<file path="src/rtl/uart_rx_fifo.sv">
// Receive buffer between the UART receiver and the CPU read mux: first-word-fall-through
// FIFO with a sticky overflow flag and hysteretic CTS flow control.
module uart_rx_fifo #(
  parameter  int WIDTH      = 8,
  parameter  int DEPTH      = 16,
  parameter  int HIGH_WATER = 12,
  parameter  int LOW_WATER  = 4,
  localparam int CW         = $clog2(DEPTH + 1),
  localparam int AW         = $clog2(DEPTH)
) (
  input  logic             clk,
  input  logic             rst,
  input  logic             rx_valid,
  input  logic [WIDTH-1:0] rx_data,
  input  logic             pop,
  input  logic             clr_overflow,
  output logic [WIDTH-1:0] rd_data,
  output logic             not_empty,
  output logic [CW-1:0]    count,
  output logic             overflow,
  output logic             cts
);

  localparam logic [CW-1:0] FULL_CNT = CW'(DEPTH);
  localparam logic [CW-1:0] HIGH_CNT = CW'(HIGH_WATER);
  localparam logic [CW-1:0] LOW_CNT  = CW'(LOW_WATER);

  typedef enum logic {
    CTS_SEND,
    CTS_HOLD
  } cts_state_e;

  logic [WIDTH-1:0] mem_q [DEPTH];
  logic [AW-1:0]    wp_q, wp_d;
  logic [AW-1:0]    rp_q, rp_d;
  logic [CW-1:0]    count_q, count_d;
  logic             overflow_q, overflow_d;
  cts_state_e       state_q, state_d;

  logic pop_ok;
  logic push_ok;
  logic drop;

  // A pop frees a slot in the same cycle, so a full FIFO still accepts a push alongside it.
  assign pop_ok  = pop && (count_q != '0);
  assign push_ok = rx_valid && ((count_q != FULL_CNT) || pop_ok);
  assign drop    = rx_valid && !push_ok;

  // NOTE: every variable driven here gets a default first so no path leaves it unassigned (no latch).
  always_comb begin
    wp_d       = wp_q;
    rp_d       = rp_q;
    count_d    = count_q;
    overflow_d = overflow_q;
    state_d    = state_q;

    if (push_ok) wp_d = wp_q + AW'(1);
    if (pop_ok)  rp_d = rp_q + AW'(1);

    unique case ({push_ok, pop_ok})
      2'b10:   count_d = count_q + CW'(1);
      2'b01:   count_d = count_q - CW'(1);
      default: count_d = count_q;
    endcase

    // A new drop takes priority over a clear in the same cycle.
    if (drop)              overflow_d = 1'b1;
    else if (clr_overflow) overflow_d = 1'b0;

    unique case (state_q)
      CTS_SEND: if (count_d >= HIGH_CNT) state_d = CTS_HOLD;
      CTS_HOLD: if (count_d <= LOW_CNT)  state_d = CTS_SEND;
      default:  state_d = CTS_SEND;
    endcase
  end

  // NOTE: state uses non-blocking assignments so every flop samples pre-edge values.
  always_ff @(posedge clk) begin
    if (rst) begin
      wp_q       <= '0;
      rp_q       <= '0;
      count_q    <= '0;
      overflow_q <= 1'b0;
      state_q    <= CTS_SEND;
    end else begin
      wp_q       <= wp_d;
      rp_q       <= rp_d;
      count_q    <= count_d;
      overflow_q <= overflow_d;
      state_q    <= state_d;
    end
  end

  // NOTE: storage is deliberately not reset; count gates rd_data, so stale entries are never seen.
  always_ff @(posedge clk) begin
    if (!rst && push_ok) mem_q[wp_q] <= rx_data;
  end

  always_comb begin
    rd_data = '0;
    if (count_q != '0) rd_data = mem_q[rp_q];
  end

  assign not_empty = (count_q != '0);
  assign count     = count_q;
  assign overflow  = overflow_q;
  assign cts       = (state_q == CTS_SEND);

endmodule

</file>
<file path="config.mk">
export PLATFORM = asap7
export DESIGN_NAME = uart_rx_fifo
export DESIGN_NICKNAME = d
export VERILOG_FILES = /design/src/rtl/uart_rx_fifo.sv
export SDC_FILE = /design/constraint.sdc
export NUM_CORES = 1
export LEC_CHECK = 0
export BUFFER_PORTS_ARGS = -buffer_cell BUFx2_ASAP7_75t_R
export CAP_MARGIN = 15
export CORE_MARGIN = 1
export CORE_UTILIZATION = 50
export CORNER = TC
export DETAILED_ROUTE_END_ITERATION = 7
export GPL_TIMING_DRIVEN = 0
export PLACE_DENSITY = 0.69
export SYNTH_ARGS = -nofsm -noshare
export SYNTH_HDL_FRONTEND = slang
export SYNTH_SLANG_ARGS = --single-unit
export TNS_END_PERCENT = 30
</file>
<file path="constraint.sdc">
# times in ps, capacitances in fF
create_clock -name clk -period 480 [get_ports clk]
set_clock_uncertainty 15 [all_clocks]
set_input_delay 24 -clock clk [delete_from_list [all_inputs] [get_ports clk]]
set_output_delay 24 -clock clk [all_outputs]
set_load 2 [all_outputs]
</file>
<file path="asap7_excerpts/config.mk">
# Some lines of asap7/config.mk
# A value set with ?= is a default, which the design's own settings replace.
export DONT_USE_CELLS          = *x1p*_ASAP7* *xp*_ASAP7*
export DONT_USE_CELLS          += SDF* ICG*
export IO_PLACER_H             ?= M4
export IO_PLACER_V             ?= M5
export PLACE_DENSITY ?= 0.60
export MIN_ROUTING_LAYER       ?= M2
export MIN_CLK_ROUTING_LAYER   ?= M4
export MAX_ROUTING_LAYER       ?= M7
</file>
<file path="asap7_excerpts/tech.lef">
# Some lines of asap7/lef/asap7_tech_1x_201209.lef
LAYER M1
  TYPE ROUTING ;
  DIRECTION VERTICAL ;
  PITCH 0.036 ;
  WIDTH 0.018 ;
END M1
LAYER M2
  TYPE ROUTING ;
  DIRECTION HORIZONTAL ;
  WIDTH 0.018 ;
  PITCH 0.045 0.036 ;
END M2
LAYER M3
  TYPE ROUTING ;
  DIRECTION VERTICAL ;
  PITCH 0.036 ;
  WIDTH 0.018 ;
END M3
LAYER M4
  TYPE ROUTING ;
  DIRECTION HORIZONTAL ;
  PITCH 0.048 ;
  WIDTH 0.024 ;
END M4
LAYER M5
  TYPE ROUTING ;
  DIRECTION VERTICAL ;
  PITCH 0.048 ;
  WIDTH 0.024 ;
END M5
LAYER M6
  TYPE ROUTING ;
  DIRECTION HORIZONTAL ;
  PITCH 0.064 ;
  WIDTH 0.032 ;
END M6
LAYER M7
  TYPE ROUTING ;
  DIRECTION VERTICAL ;
  PITCH 0.064 ;
  WIDTH 0.032 ;
  TYPE ROUTING ;
  DIRECTION VERTICAL ;
END M7
# Some lines of asap7/lef/asap7sc7p5t_28_R_1x_220121a.lef
SITE asap7sc7p5t
  CLASS CORE ;
  SIZE 0.054 BY 0.270 ;
END asap7sc7p5t
</file>
<file path="asap7_excerpts/setRC.tcl">
# Some lines of asap7/setRC.tcl
# Resistance in kohm and capacitance in fF, per um of wire. Final timing uses extracted values instead.
set_layer_rc -layer M2 -resistance 4.62311E-02 -capacitance 1.84542E-01
set_layer_rc -layer M3 -resistance 3.63251E-02 -capacitance 1.53955E-01
set_layer_rc -layer M4 -resistance 2.03083E-02 -capacitance 1.89434E-01
set_layer_rc -layer M5 -resistance 1.93005E-02 -capacitance 1.71593E-01
set_layer_rc -layer M6 -resistance 1.18619E-02 -capacitance 1.76146E-01
set_layer_rc -layer M7 -resistance 1.25311E-02 -capacitance 1.47030E-01
set_wire_rc -signal -resistance 3.23151E-02 -capacitance 1.73323E-01
set_wire_rc -clock -resistance 5.13971E-02 -capacitance 1.44549E-01
</file>
<file path="asap7_excerpts/cells.lib">
/* Excerpt of the cell library that the flow read, with its values unchanged. It holds, for a
   selection of cell families, the type with the most total area after synthesis of run 1. Some
   cells of the worst setup path after layout of run 1 are included. Some of that path's arcs have
   their delay table, in full. Of an arc's conditions, only those that set its delay on the path are
   kept. The other tables are samples, cut to their first index points. Units and nominal
   conditions, the same in each file, are given once. Other cells, attributes and tables are
   omitted. */
/* asap7/lib/NLDM/asap7sc7p5t_AO_RVT_TT_nldm_211120.lib.gz */
library (asap7sc7p5t_AO_RVT_TT_nldm_211120) {
  delay_model : table_lookup;
  capacitive_load_unit (1,ff);
  leakage_power_unit : "1pW";
  time_unit : "1ps";
  voltage_unit : "1V";
  nom_temperature : 25;
  nom_voltage : 0.7;
  operating_conditions (PVT_0P7V_25C) {
    process : 1;
    temperature : 25;
    voltage : 0.7;
  }
  cell (AO21x1_ASAP7_75t_R) {
    area : 0.08748;
    leakage_power () {
      value : 121.333;
    }
    pin (Y) {
      direction : output;
      function : "(A1 * A2) + (B)";
      max_capacitance : 46.08;
    }
    pin (A1) {
      direction : input;
      capacitance : 0.556025;
    }
    pin (A2) {
      direction : input;
      capacitance : 0.57002;
    }
    pin (B) {
      direction : input;
      capacitance : 0.570737;
    }
  }
}
/* asap7/lib/NLDM/asap7sc7p5t_OA_RVT_TT_nldm_211120.lib.gz */
library (asap7sc7p5t_OA_RVT_TT_nldm_211120) {
  lu_table_template (delay_template_7x7_x1) {
    variable_1 : input_net_transition;
    variable_2 : total_output_net_capacitance;
  }
  cell (OA211x2_ASAP7_75t_R) {
    area : 0.11664;
    pin (Y) {
      direction : output;
      function : "(A1 * B * C) + (A2 * B * C)";
      max_capacitance : 92.16;
      timing () {
        related_pin : "B";
        timing_sense : positive_unate;
        timing_type : combinational;
        when : "(A1 * A2 * C)";
        cell_fall (delay_template_7x7_x1) {
          index_1 ("5, 10, 20, 40, 80, 160, 320");
          index_2 ("1.44, 2.88, 5.76, 11.52, 23.04, 46.08, 92.16");
          values ( \
            "35.09, 39.0991, 45.5272, 56.2338, 75.6081, 113.393, 188.486", \
            "36.8354, 40.8781, 47.2683, 57.9714, 77.4708, 115.231, 190.341", \
            "40.1358, 44.159, 50.5925, 61.3056, 80.8182, 118.601, 193.693", \
            "47.7278, 51.6978, 58.1822, 68.9126, 88.4301, 126.244, 201.343", \
            "61.6576, 65.7377, 72.195, 82.9658, 102.491, 140.269, 215.308", \
            "82.877, 87.5061, 94.5731, 105.796, 125.486, 163.275, 238.28", \
            "113.474, 118.779, 126.622, 138.773, 158.961, 196.839, 271.905" \
          );
        }
      }
    }
    pin (A1) {
      direction : input;
      capacitance : 0.488092;
    }
    pin (A2) {
      direction : input;
      capacitance : 0.516908;
    }
    pin (B) {
      direction : input;
      capacitance : 0.393812;
    }
    pin (C) {
      direction : input;
      capacitance : 0.404454;
    }
  }
}
/* asap7/lib/NLDM/asap7sc7p5t_SEQ_RVT_TT_nldm_220123.lib */
library (asap7sc7p5t_SEQ_RVT_TT_nldm_220123) {
  power_lut_template (passive_power_template_7x1) {
    variable_1 : input_transition_time;
  }
  cell (DFFHQNx1_ASAP7_75t_R) {
    area : 0.2916;
    leakage_power () {
      value : 229.737;
    }
    pin (QN) {
      direction : output;
      function : "IQN";
      max_capacitance : 46.08;
    }
    pin (CLK) {
      direction : input;
      capacitance : 0.474736;
      internal_power () {
        when : "(!D * !QN)";
        fall_power (passive_power_template_7x1) {
          index_1 ("5, 10, 20");
          values ( \
            "0.573837, 0.570405, 0.564506" \
          );
        }
      }
    }
    pin (D) {
      direction : input;
      capacitance : 0.558822;
    }
    ff (IQN,IQNN) {
      clocked_on : "CLK";
      next_state : "!D";
    }
  }
}
/* asap7/lib/NLDM/asap7sc7p5t_SIMPLE_RVT_TT_nldm_211120.lib.gz */
library (asap7sc7p5t_SIMPLE_RVT_TT_nldm_211120) {
  lu_table_template (delay_template_7x7_x1) {
    variable_1 : input_net_transition;
    variable_2 : total_output_net_capacitance;
  }
  power_lut_template (power_template_7x7_x1) {
    variable_1 : input_transition_time;
    variable_2 : total_output_net_capacitance;
  }
  cell (AND5x2_ASAP7_75t_R) {
    area : 0.2916;
    pin (Y) {
      direction : output;
      function : "(A * B * C * D * E)";
      max_capacitance : 368.64;
      timing () {
        related_pin : "C";
        timing_sense : positive_unate;
        timing_type : combinational;
        cell_rise (delay_template_7x7_x1) {
          index_1 ("5, 10, 20, 40, 80, 160, 320");
          index_2 ("5.76, 11.52, 23.04, 46.08, 92.16, 184.32, 368.64");
          values ( \
            "47.7684, 60.8943, 84.6525, 130.54, 221.767, 404.058, 768.442", \
            "49.0335, 62.1607, 85.9195, 131.814, 223.032, 405.324, 769.707", \
            "51.1995, 64.3256, 88.0872, 133.978, 225.208, 407.501, 771.886", \
            "55.0268, 68.1517, 91.9185, 137.802, 229.038, 411.333, 775.716", \
            "61.122, 74.5395, 98.4885, 144.426, 235.673, 417.982, 782.352", \
            "69.8202, 83.3575, 107.537, 154.046, 245.269, 427.517, 791.893", \
            "80.4755, 94.3333, 118.669, 165.045, 256.803, 439.288, 803.796" \
          );
        }
      }
    }
    pin (A) {
      direction : input;
      capacitance : 0.997415;
    }
    pin (B) {
      direction : input;
      capacitance : 0.948971;
    }
    pin (C) {
      direction : input;
      capacitance : 0.977818;
    }
    pin (D) {
      direction : input;
      capacitance : 0.947618;
    }
    pin (E) {
      direction : input;
      capacitance : 0.934934;
    }
  }
  cell (NOR2x1_ASAP7_75t_R) {
    area : 0.08748;
    leakage_power () {
      value : 82.0628;
    }
    pin (Y) {
      direction : output;
      function : "(!A * !B)";
      max_capacitance : 46.08;
      internal_power () {
        related_pin : "B";
        rise_power (power_template_7x7_x1) {
          index_1 ("5, 10, 20");
          index_2 ("0.72, 1.44");
          values ( \
            "0.228081, 0.232551", \
            "0.22085, 0.227728", \
            "0.215885, 0.21955" \
          );
        }
      }
    }
    pin (A) {
      direction : input;
      capacitance : 1.00136;
    }
    pin (B) {
      direction : input;
      capacitance : 1.01718;
    }
  }
  cell (OR3x2_ASAP7_75t_R) {
    area : 0.10206;
    pin (Y) {
      direction : output;
      function : "(A) + (B) + (C)";
      max_capacitance : 92.16;
      timing () {
        related_pin : "B";
        timing_sense : positive_unate;
        timing_type : combinational;
        cell_rise (delay_template_7x7_x1) {
          index_1 ("5, 10, 20, 40, 80, 160, 320");
          index_2 ("1.44, 2.88, 5.76, 11.52, 23.04, 46.08, 92.16");
          values ( \
            "15.9061, 19.177, 25.177, 36.6984, 59.5821, 105.171, 196.34", \
            "17.6263, 20.8771, 26.8551, 38.4097, 61.2903, 106.932, 198.109", \
            "20.9206, 24.1533, 30.1284, 41.6932, 64.588, 110.217, 201.421", \
            "26.0682, 29.3683, 35.4314, 46.9741, 69.8782, 115.525, 206.723", \
            "32.9571, 36.3303, 42.3779, 54.027, 76.9807, 122.626, 213.796", \
            "41.7115, 45.3708, 51.5037, 63.0355, 85.9486, 131.663, 222.978", \
            "52.2986, 56.465, 62.9917, 74.4937, 97.6648, 142.98, 234.431" \
          );
        }
      }
    }
    pin (A) {
      direction : input;
      capacitance : 0.59146;
    }
    pin (B) {
      direction : input;
      capacitance : 0.551112;
    }
    pin (C) {
      direction : input;
      capacitance : 0.58047;
    }
  }
}
</file>
# Cells and area after synthesis of run 1, for the excerpt's cell types
# synth_cells_by_type
lib_cell	n	area_um2
DFFHQNx1	147	42.865
NOR2x1	116	10.148
AO21x1	112	9.798
OA211x2	67	7.815
AND5x2	1	0.292
OR3x2	1	0.102
other types (30)	375	32.513
total	819	103.533

# Cell delays on the worst setup path of the routed design of run 1
# Loads are pin plus wire capacitance. Wire resistance can move a delay away from a plain table lookup.
# layout_launch
path_type	register to register
launch_clk_at_ps	84.1
# layout_path_arcs
lib_cell	arc	edge_in_out	wire_delay_in_ps	in_slew_ps	fanout	load_fF	cell_delay_ps
DFFHQNx2	CLK to QN	rise to rise	0.0	15.5	7	5.83	72.1
AND5x2	C to Y	rise to rise	1.0	42.5	5	4.03	51.3
INVx2	A to Y	rise to fall	0.4	28.4	3	2.28	13.1
AND2x2	A to Y	fall to fall	0.1	14.5	3	3.84	28.2
FAx1	CI to CON	fall to rise	0.3	18.4	2	1.25	26.9
INVx1	A to Y	rise to fall	0.0	43.5	2	2.76	24.7
FAx1	B to SN	fall to fall	0.2	28.5	3	1.92	66.3
OR4x2	C to Y	fall to fall	0.2	61.1	1	0.55	52.4
OA211x2	B to Y	fall to fall	0.0	14.1	2	1.68	38.8
AOI21x1	A2 to Y	fall to rise	0.2	16.3	2	1.33	15.7
AND3x1	A to Y	rise to rise	0.1	21.8	1	0.58	25.8
OR3x2	B to Y	rise to rise	0.0	11.5	1	0.82	16.7
# layout_path_end
t_arrival_ps	518.6
t_required_ps	537.8
path_slack_ps	19.2

==> impl_metrics.yaml, run 1 <==
worst_setup_path:
  worstSetupStartpointType: "flip-flop"
  crit_family: "simple AND/OR/NAND/NOR gates"
  rr_endpoint: "state_q$_SDFF_PP0_"
  worst-path-stages: 11
  worstPathMaxFanout: 7
  r2r_setup_slack_ps: 19
  cp_common_cell: "FAx1"
  worstPathCellList: "AND5x2 > INVx2 > AND2x2 > FAx1 > INVx1 > FAx1 > OR4x2 > OA211x2 > AOI21x1 > AND3x1 > OR3x2"
  cp_data_required_time_ps: 538
  critPathBufInv: 2
  worst_ep_arrival_time_ps: 519
  crit_type: "flip-flop to flip-flop"
  slowest_stage: "DFFHQNx2"
  end_kind: "flip-flop"
  r2r_start: "count[2]$_SDFF_PP0_"
  r2r_cells: 11
  max_stage_delay_ps: 72
place:
  place_ws_ps: 19.4
  hpwl_mm: 1.64
  port_buffers: 27
  place_congestion: 0.585
  dpl_cell_area_um2: 109
floorplan:
  core_area_um2: 201
  row_count: 52
  start_util: 0.515
  die-area_um2: 269
  die-height_um: 16.4
  dieWidth_um: 16.4
  ios: 29
timing:
  tightest_slew_ps: 89.7
  max_freq_mhz: 2170
  post-route-period-util: 0.960
  drv_slew: 0
  rsz0062_at_grt: "no"
  hold_viol_final: 0
  setup_tns_ps: 0
  postLayoutSetupSlackWorst_ps: 19.2
  layout_min_cycle_time_ps: 461
  relSlewSlack: 0.720
  setup_viol: 0
  fin_hold_ws_ps: 5.33
layout:
  antenna_cells: 0
  drive_above_1_share: 0.333
  final_net_count: 923
  design_area_um2: 117
  syn_to_final_growth_pct: 13.0
route:
  ant_nets: 0
  vias: 7440
  drt-pass1-iter-count: 4
  drt_iter0_markers: 151
  avgRoutedWirePerCell_um: 2.26
  vias_per_cell: 7.27
  drc: 0
  drt-total-wl_mm: 2.31
logic_synthesis:
  postSynthCellCount: 819
  synth_cell_types: 36
  syn_avg_cell_area_um2: 0.126
  ys_ff_latch: 147
  yosysWarningCount: 1
  syn_area_um2: 104
  yosysSeqAreaShare: 0.414
  syn_nets: 834
cts:
  cts_root_buf: "BUFx4"
  clock_path_buffers: 2
  clkTransAtPathRegs_ps: 17
  cts_buffers: 17
  cts_htree_levels: 4
  cts_tree: "built"
  clkSinkCount: 147
  clock_latency_ps: 87
min_path:
  min_to: "mem_q[9][5]$_DFFE_PP_"
  min_path_cells: 5
  hp-start: "rx_data[5]"
  hp-class: "primary input to flip-flop"
status:
  status: "finished, final reports clean"
pwr:
  leakage_nw: 114
  power.density_nw_per_um2: 11900
  power_w: 0.00140
  ir_drop_mv: 3.48
global_routing:
  track_usage: 0.107
  grt_pass1_vias: 6762
  grt_first_pass_wirelength_mm: 3.55
  grt_overflow: 0
  grt_max_degree: 17
run:
  cap_viol_max_count: 0
[Yosys cell counts, drive strengths merged]
cell	count	share of area
OR2	3	0.0025
NAND2	87	0.075
OA21	27	0.027
AND4	6	0.0066
AO32	1	0.0011
OR5	2	0.0023
OAI22	1	0.0014
FA	2	0.0039
AO21	116	0.099
DFFHQN	147	0.41
OR3	38	0.032
NAND3	1	0.0015
XOR2	2	0.0031
NOR2	117	0.099
INV	83	0.035
AO221	1	0.0014
XNOR2	5	0.0077
AOI21	2	0.0023
BUF	57	0.054
AND5	1	0.0028
AOI211	1	0.0017
AND3	25	0.021
OA211	67	0.075
OR4	2	0.0021
AND2	25	0.028
[registers in the layout, summed over array words and instances, names as in the netlist, named ones only]
signal and flops:
overflow 1, rp_q 4, state_q 1, mem_q 128
wp_q 4, count 5
[metal layers]
metal,wire length (um),GRT usage
M6,0,0
M5,28,0.0196
M3,1110,0.212
M2,932,0.261
M7,0,0
M4,237,0.0257
[logic make-up (layout without fill, tap and decap cells)]
family / Yosys count / count (layout) / synth area share
flip-flops: 147 / 147 / 0.414
buffers and inverters: 140 / 241 / 0.0894
XOR/XNOR: 7 / 7 / 0.0108
AO/OA/AOI/OAI: 216 / 216 / 0.209
AND/OR/NAND/NOR: 307 / 307 / 0.273
adder cells (fa/ha/maj): 2 / 2 / 0.00394
[repair_timing]
action	CTS	global route
setup buffers	0	0
gates resized for setup	0	1
hold buffers	43	0
endpoints found under the setup margin	0	1
endpoints found under the hold margin	91	0
[worst register-to-register path, delay by kind of cell, from the launching register on]
family | cells | stage delay, ps
AND/OR/NAND/NOR | 5 | 176
flip-flops | 1 | 72
AO/OA/AOI/OAI | 2 | 55
buffers and inverters | 2 | 38
adder cells (fa/ha/maj) | 2 | 94
[layout by cell type (no fill, tap or decap), types with 4 or more instances in the layout]
cell	count
DFFHQNx1	146
NOR2x1	116
AO21x1	112
BUFx2	106
NAND2x1	85
INVx1	80
OA211x2	67
OR3x1	37
OA21x2	27
AND3x1	25
BUFx10	19
AND2x2	13
AND2x4	12
BUFx3	11
BUFx6f	7
AND4x2	5
XNOR2x2	5
BUFx12f	4
AO21x2	4
BUFx4f	4
INVx3	4
[worst max-delay path by stage]
stage / slack [ps] / from / endpoint
detailed placement: 19 / count[2]$_SDFF_PP0_ / state_q$_SDFF_PP0_
finish: 19 / count[2]$_SDFF_PP0_ / state_q$_SDFF_PP0_
global route: 5 / count[4]$_SDFF_PP0_ / state_q$_SDFF_PP0_
CTS: 17 / count[2]$_SDFF_PP0_ / state_q$_SDFF_PP0_
floorplan: 46 / count[2]$_SDFF_PP0_ / state_q$_SDFF_PP0_
global placement: 27 / count[2]$_SDFF_PP0_ / state_q$_SDFF_PP0_
[report_power, final]
part,internal (W),leakage (nW),total (W),switching (W)
registers,0.000468,31.9,0.000519,0.0000511
logic,0.000284,74.0,0.000522,0.000238
clock network,0.000214,7.72,0.000355,0.000141
[stage by stage]
| step | utilization | cells |
|---|---|---|
| after floorplan | - | 819 |
| after global placement | 0.540 | 950 |
| after detailed placement | 0.540 | 950 |
| after CTS | 0.582 | 1024 |
| after global routing | 0.583 | 1024 |
| final | 0.583 | 1024 |
[final cells by class]
cell class	count	area, um2
Fill cell	1055	83.9
Multi-Input combinational cell	532	51.4
Inverter	83	3.67
Tap cell	104	3.03
Timing Repair Buffer	70	5.10
Clock buffer	26	4.96
Buffer	57	5.58
Clock inverter	5	0.394
Sequential cell	147	42.9
Power figures use the tool's default switching activity.
==> inputs of run 2 (changes only) <==
ABC_CLOCK_PERIOD_IN_PS = 480   (was unset)
CORE_ASPECT_RATIO = 1.5   (was unset)
PLACE_DENSITY = 0.73   (was 0.69)
==> run 2 against run 1 <==
Final cell count is 2.5% higher. Sequential power about the same. Die area rose by 0.45%. First-iteration DRC count down 20%. Largest power group unchanged.
==> impl_metrics.yaml, run 2 (synthesis gave the netlist of run 1 again) <==
min_path:
  min_path_cells: 6
  hp-start: "rst"
  min_to: "count[3]$_SDFF_PP0_"
  hp-class: "primary input to flip-flop"
global_routing:
  grt_first_pass_wirelength_mm: 3.43
  track_usage: 0.103
  grt_overflow: 0
  use_m2: 0.213
  use_m3: 0.234
  grt_max_degree: 17
  globalRoutem4Util: 0.0218
  busiest_layer: "M3"
  grt_pass1_vias: 6584
worst_setup_path:
  worstPathMaxFanout: 7
  worst_ep_arrival_time_ps: 529
  end_kind: "flip-flop"
  crit_type: "flip-flop to flip-flop"
  rr_endpoint: "state_q$_SDFF_PP0_"
  cp_data_required_time_ps: 541
  r2r_cells: 11
  r2r_setup_slack_ps: 12
  r2r_start: "count[2]$_SDFF_PP0_"
  worstSetupStartpointType: "flip-flop"
route:
  avgRoutedWirePerCell_um: 2.14
  drt-total-wl_mm: 2.25
  vias: 7334
  ant_nets: 0
  drc: 0
  drt-pass1-iter-count: 5
  vias_per_cell: 6.98
  drt_iter0_markers: 121
layout:
  fill_cells: 1104
  final_net_count: 927
  regMostFlops: "mem_q"
  antenna_cells: 0
  final_cell_mix: "DFFHQNx1 (145), NOR2x1 (116), AO21x1 (112)"
  largest_reg_flops: 128
  syn_to_final_growth_pct: 14.3
  final_common_cell: "DFFHQNx1"
  drive_above_1_share: 0.335
cts:
  cts_root_buf: "BUFx4"
  cts_htree_levels: 4
  clkSinkCount: 147
  cts_tree: "built"
  cts_buffers: 17
  clock_latency_ps: 86
  clkTransAtPathRegs_ps: 16
  clock_path_buffers: 2
timing:
  drv_slew: 0
  hold_viol_final: 0
  layout_min_cycle_time_ps: 468
  relSlewSlack: 0.724
  postLayoutSetupSlackWorst_ps: 12.4
  setup_viol: 0
  max_freq_mhz: 2140
  post-route-period-util: 0.974
  tightest_slew_ps: 88.2
  rsz0062_at_grt: "no"
  setup_tns_ps: 0
floorplan:
  die-area_um2: 270
  ios: 29
  row_count: 64
  core_area_um2: 202
  start_util: 0.511
  die-height_um: 19.6
  dieWidth_um: 13.7
pwr:
  leakage_nw: 115
  ir_drop_mv: 3.50
  power.density_nw_per_um2: 12000
place:
  hpwl_mm: 1.61
  place_congestion: 0.563
  place_ws_ps: 18.6
  port_buffers: 27
run:
  cap_viol_max_count: 0
status:
  status: "finished, final reports clean"
## run 2: per-stage QoR
step	std cells	util	cell area [um2]	hold slack, ps	total power [W]
3_3_place_gp	974	0.539	109	25.6	0.00104
5_1_grt	1050	0.585	118	7.42	0.00146
2_1_floorplan	819	-	104	17.2	0.000948
3_5_place_dp	974	0.539	109	25.8	0.00104
6_report	1050	0.585	118	9.38	0.00143
4_1_cts	1047	0.583	118	5.52	0.00142
## run 2: worst max-delay path by stage
stage	end	slack [ps]	startpoint	depth (start not counted)
after floorplan	state_q$_SDFF_PP0_	46	count[2]$_SDFF_PP0_	11
after global placement	state_q$_SDFF_PP0_	17	count[2]$_SDFF_PP0_	11
after detailed placement	state_q$_SDFF_PP0_	19	count[2]$_SDFF_PP0_	11
after CTS	state_q$_SDFF_PP0_	17	count[2]$_SDFF_PP0_	11
after global routing	state_q$_SDFF_PP0_	0.1	count[2]$_SDFF_PP0_	12
final	state_q$_SDFF_PP0_	12	count[2]$_SDFF_PP0_	11
## run 2: final cells by class
cell class / count / area [um2] / share of cell area
Timing Repair Buffer: 74 / 5.44 / 0.0459
Buffer: 57 / 5.58 / 0.0472
Clock inverter: 5 / 0.394 / 0.00333
Tap cell: 128 / 3.73 / 0.0315
Inverter: 83 / 3.67 / 0.0310
Sequential cell: 147 / 42.9 / 0.362
Clock buffer: 24 / 5.23 / 0.0442
Multi-Input combinational cell: 532 / 51.4 / 0.434
## run 2: where the power goes
group          switching [W]  internal, W
Sequential         0.0000504     0.000469
Combinational       0.000241     0.000291
Clock               0.000141     0.000233
Total               0.000433     0.000993
## run 2: per-layer routing
metal / up-vias / wire, um
M7: - / 0
M6: 0 / 0
M5: 0 / 45
M4: 37 / 164
M3: 336 / 1230
M2: 4076 / 811
M1: 2885 / -
## run 2: worst max-delay path, cell delays in order (launching register included)
cell	delay, ps
DFFHQNx2	72
AND5x2	51
INVx2	14
AND2x2	29
FAx1	30
INVx1	26
FAx1	68
OR4x2	53
OA211x2	39
AOI21x1	16
AND3x1	26
OR3x2	17
## run 2: repair_timing
action | in CTS | in global routing
setup buffers | 0 | 3
gates resized for setup | 0 | 2
hold buffers | 44 | 0
setup endpoints to repair | 0 | 1
hold endpoints to repair | 116 | 0
==> inputs of run 3 (changes only) <==
--- a/config.mk
+++ b/config.mk
@@ -10,2 +10,4 @@
 export CAP_MARGIN = 15
+export CELL_PAD_IN_SITES_DETAIL_PLACEMENT = 1
+export CELL_PAD_IN_SITES_GLOBAL_PLACEMENT = 1
 export CORE_ASPECT_RATIO = 1.5
@@ -16,3 +18,3 @@
 export GPL_TIMING_DRIVEN = 0
-export PLACE_DENSITY = 0.73
+export PLACE_DENSITY = 0.86
 export SYNTH_ARGS = -nofsm -noshare
==> constraint.sdc (replaced) <==
# times in ps, capacitances in fF
create_clock -name clk -period 480 [get_ports clk]
set_clock_uncertainty 15 [all_clocks]
set_input_delay 48 -clock clk [delete_from_list [all_inputs] [get_ports clk]]
set_output_delay 48 -clock clk [all_outputs]
set_load 2 [all_outputs]
==> run 3 against run 2 <==
Routed wire length rose by 14%. Combinational power rose by 1%. Critical path depth rose by 1. Critical endpoint unchanged.
==> impl_metrics.yaml, run 3 (synthesis gave the netlist of run 1 again) <==
status:
  status: "finished, final reports clean"
route:
  drt_iter0_markers: 134
  drt-pass1-iter-count: 3
  drt-total-wl_mm: 2.55
  avgRoutedWirePerCell_um: 2.47
  ant_nets: 0
  vias: 7384
  vias_per_cell: 7.13
  drc: 0
pwr:
  power_frac_clock: 0.254
  internal_power_w: 0.000947
  power.density_nw_per_um2: 12000
  p_seq_frac: 0.366
  ir_drop_mv: 3.13
  power_frac_comb: 0.380
  leakage_nw: 112
  power.net_switching_w: 0.000468
  switching_share: 0.331
cts:
  clock_path_buffers: 2
  cts_buffers: 17
  clock_latency_ps: 87
  cts_root_buf: "BUFx4"
  clkTransAtPathRegs_ps: 18
  cts_tree: "built"
  clkSinkCount: 147
  cts_htree_levels: 4
run:
  cap_viol_max_count: 0
worst_setup_path:
  worstSetupStartpointType: "flip-flop"
  worstPathMaxFanout: 5
  crit_type: "flip-flop to flip-flop"
  cp_common_cell: "FAx1"
  slowest_stage: "DFFHQNx1"
  max_stage_delay_ps: 76
  worst_ep_arrival_time_ps: 532
  r2r_setup_slack_ps: 10
  worstPathCellList: "AND5x2 > INVx2 > AND2x2 > FAx1 > INVx1 > FAx1 > BUFx3 > OR4x2 > OA211x2 > AOI21x1 > AND3x1 > OR3x2"
  cp_data_required_time_ps: 543
  end_kind: "flip-flop"
layout:
  drive_above_1_share: 0.323
  antenna_cells: 0
  regMostFlops: "mem_q"
  final_net_count: 909
  final-seq-area_um2: 42.9
  final_common_cell: "DFFHQNx1"
  syn_to_final_growth_pct: 13.8
  fill_cells: 1453
  final_cells: 1035
  multiInputGateArea_um2: 51.4
  largest_reg_flops: 128
  final_cell_mix: "DFFHQNx1 (146), NOR2x1 (116), AO21x1 (112)"
timing:
  drv_slew: 0
  setup_tns_ps: 0
  layout_min_cycle_time_ps: 470
  fin_hold_ws_ps: 6.16
  post-route-period-util: 0.978
  hold_viol_final: 0
  tightest_slew_ps: 105
  relSlewSlack: 0.672
  setup_viol: 0
  max_freq_mhz: 2130
min_path:
  hp-class: "primary input to flip-flop"
global_routing:
  grt_first_pass_wirelength_mm: 3.88
  grt_overflow: 0
  grt_max_degree: 17
  grt_pass1_vias: 7234
  track_usage: 0.116
floorplan:
  row_count: 64
  die-area_um2: 270
  ios: 29
  die-height_um: 19.6
  core_area_um2: 202
  start_util: 0.511
  dieWidth_um: 13.7
place:
  place_inst: 974
  port_buffers: 27
  place_congestion: 0.563
  hpwl_mm: 1.83
[run 3: cell count changes in the layout (fill, tap and decap cells not counted), sizes merged]
cell     previous run  this run
CKINVDC             0         5
BUF               155       132
INV                88        91
[run 3: final timing paths]
| check | from | to | cells after the start |
|---|---|---|---|
| setup reg to reg | count[4]$_SDFF_PP0_ | state_q$_SDFF_PP0_ | 12 |
| hold / removal | rx_valid | count[2]$_SDFF_PP0_ | 4 |
| hold reg to reg | mem_q[15][5]$_DFFE_PP_ | mem_q[15][5]$_DFFE_PP_ | 2 |
| setup / recovery | count[4]$_SDFF_PP0_ | state_q$_SDFF_PP0_ | 12 |
[run 3: layout make-up]
class	instances	share of cell area
buffer	57	0.0474
tap	128	0.0317
timing repair buffer	56	0.0350
clock buffer	19	0.0340
clock inverter	13	0.0203
inverter	83	0.0312
sequential	147	0.364
multi-input combinational	532	0.436
[run 3: routing by layer]
layer	track usage	wire length, um	vias to the layer above	part of all wire
M5	0.0284	61	2	0.024
M1	-	-	2852	-
M3	0.278	1450	302	0.57
M4	0.0243	150	52	0.059
M6	0	0	0	0
M7	0	0	-	0
M2	0.225	893	4176	0.35
[run 3: stage by stage]
stage / cell area, um2 / total power [W] / setup WS (ps) / util
2_1_floorplan: 104 / 0.000948 / 46.2 / -
3_3_place_gp: 109 / 0.00104 / 25.0 / 0.539
3_5_place_dp: 109 / 0.00105 / 13.4 / 0.539
4_1_cts: 118 / 0.00141 / 9.75 / 0.580
5_1_grt: 118 / 0.00145 / -0.135 / 0.582
6_report: 118 / 0.00141 / 10.3 / 0.582
[run 3: worst max-delay path, delay by kind of cell, from the launching register on]
kind	cells	cell delay, ps
and+or+nand+nor	5	164
adders and majority gates	2	83
DFF	1	76
buffers and inverters	3	65
AOI/OAI and AO/OA	2	55
[run 3: power groups by stage]
stage / logic [W] / registers (W) / clock network, W
after CTS: 0.000527 / 0.000519 / 0.000359
after global routing: 0.000557 / 0.000522 / 0.000370
after floorplan: 0.000424 / 0.000524 / 0
after detailed placement: 0.000519 / 0.000531 / 0
after global placement: 0.000510 / 0.000529 / 0
final: 0.000538 / 0.000518 / 0.000359
[run 3: timing repair]
item / 4_1_cts / 5_1_grt
hold buffers: 26 / 0
setup buffers: 0 / 3
gates resized for setup: 0 / 1
endpoints found under the hold margin: 55 / 0
endpoints found under the setup margin: 0 / 1
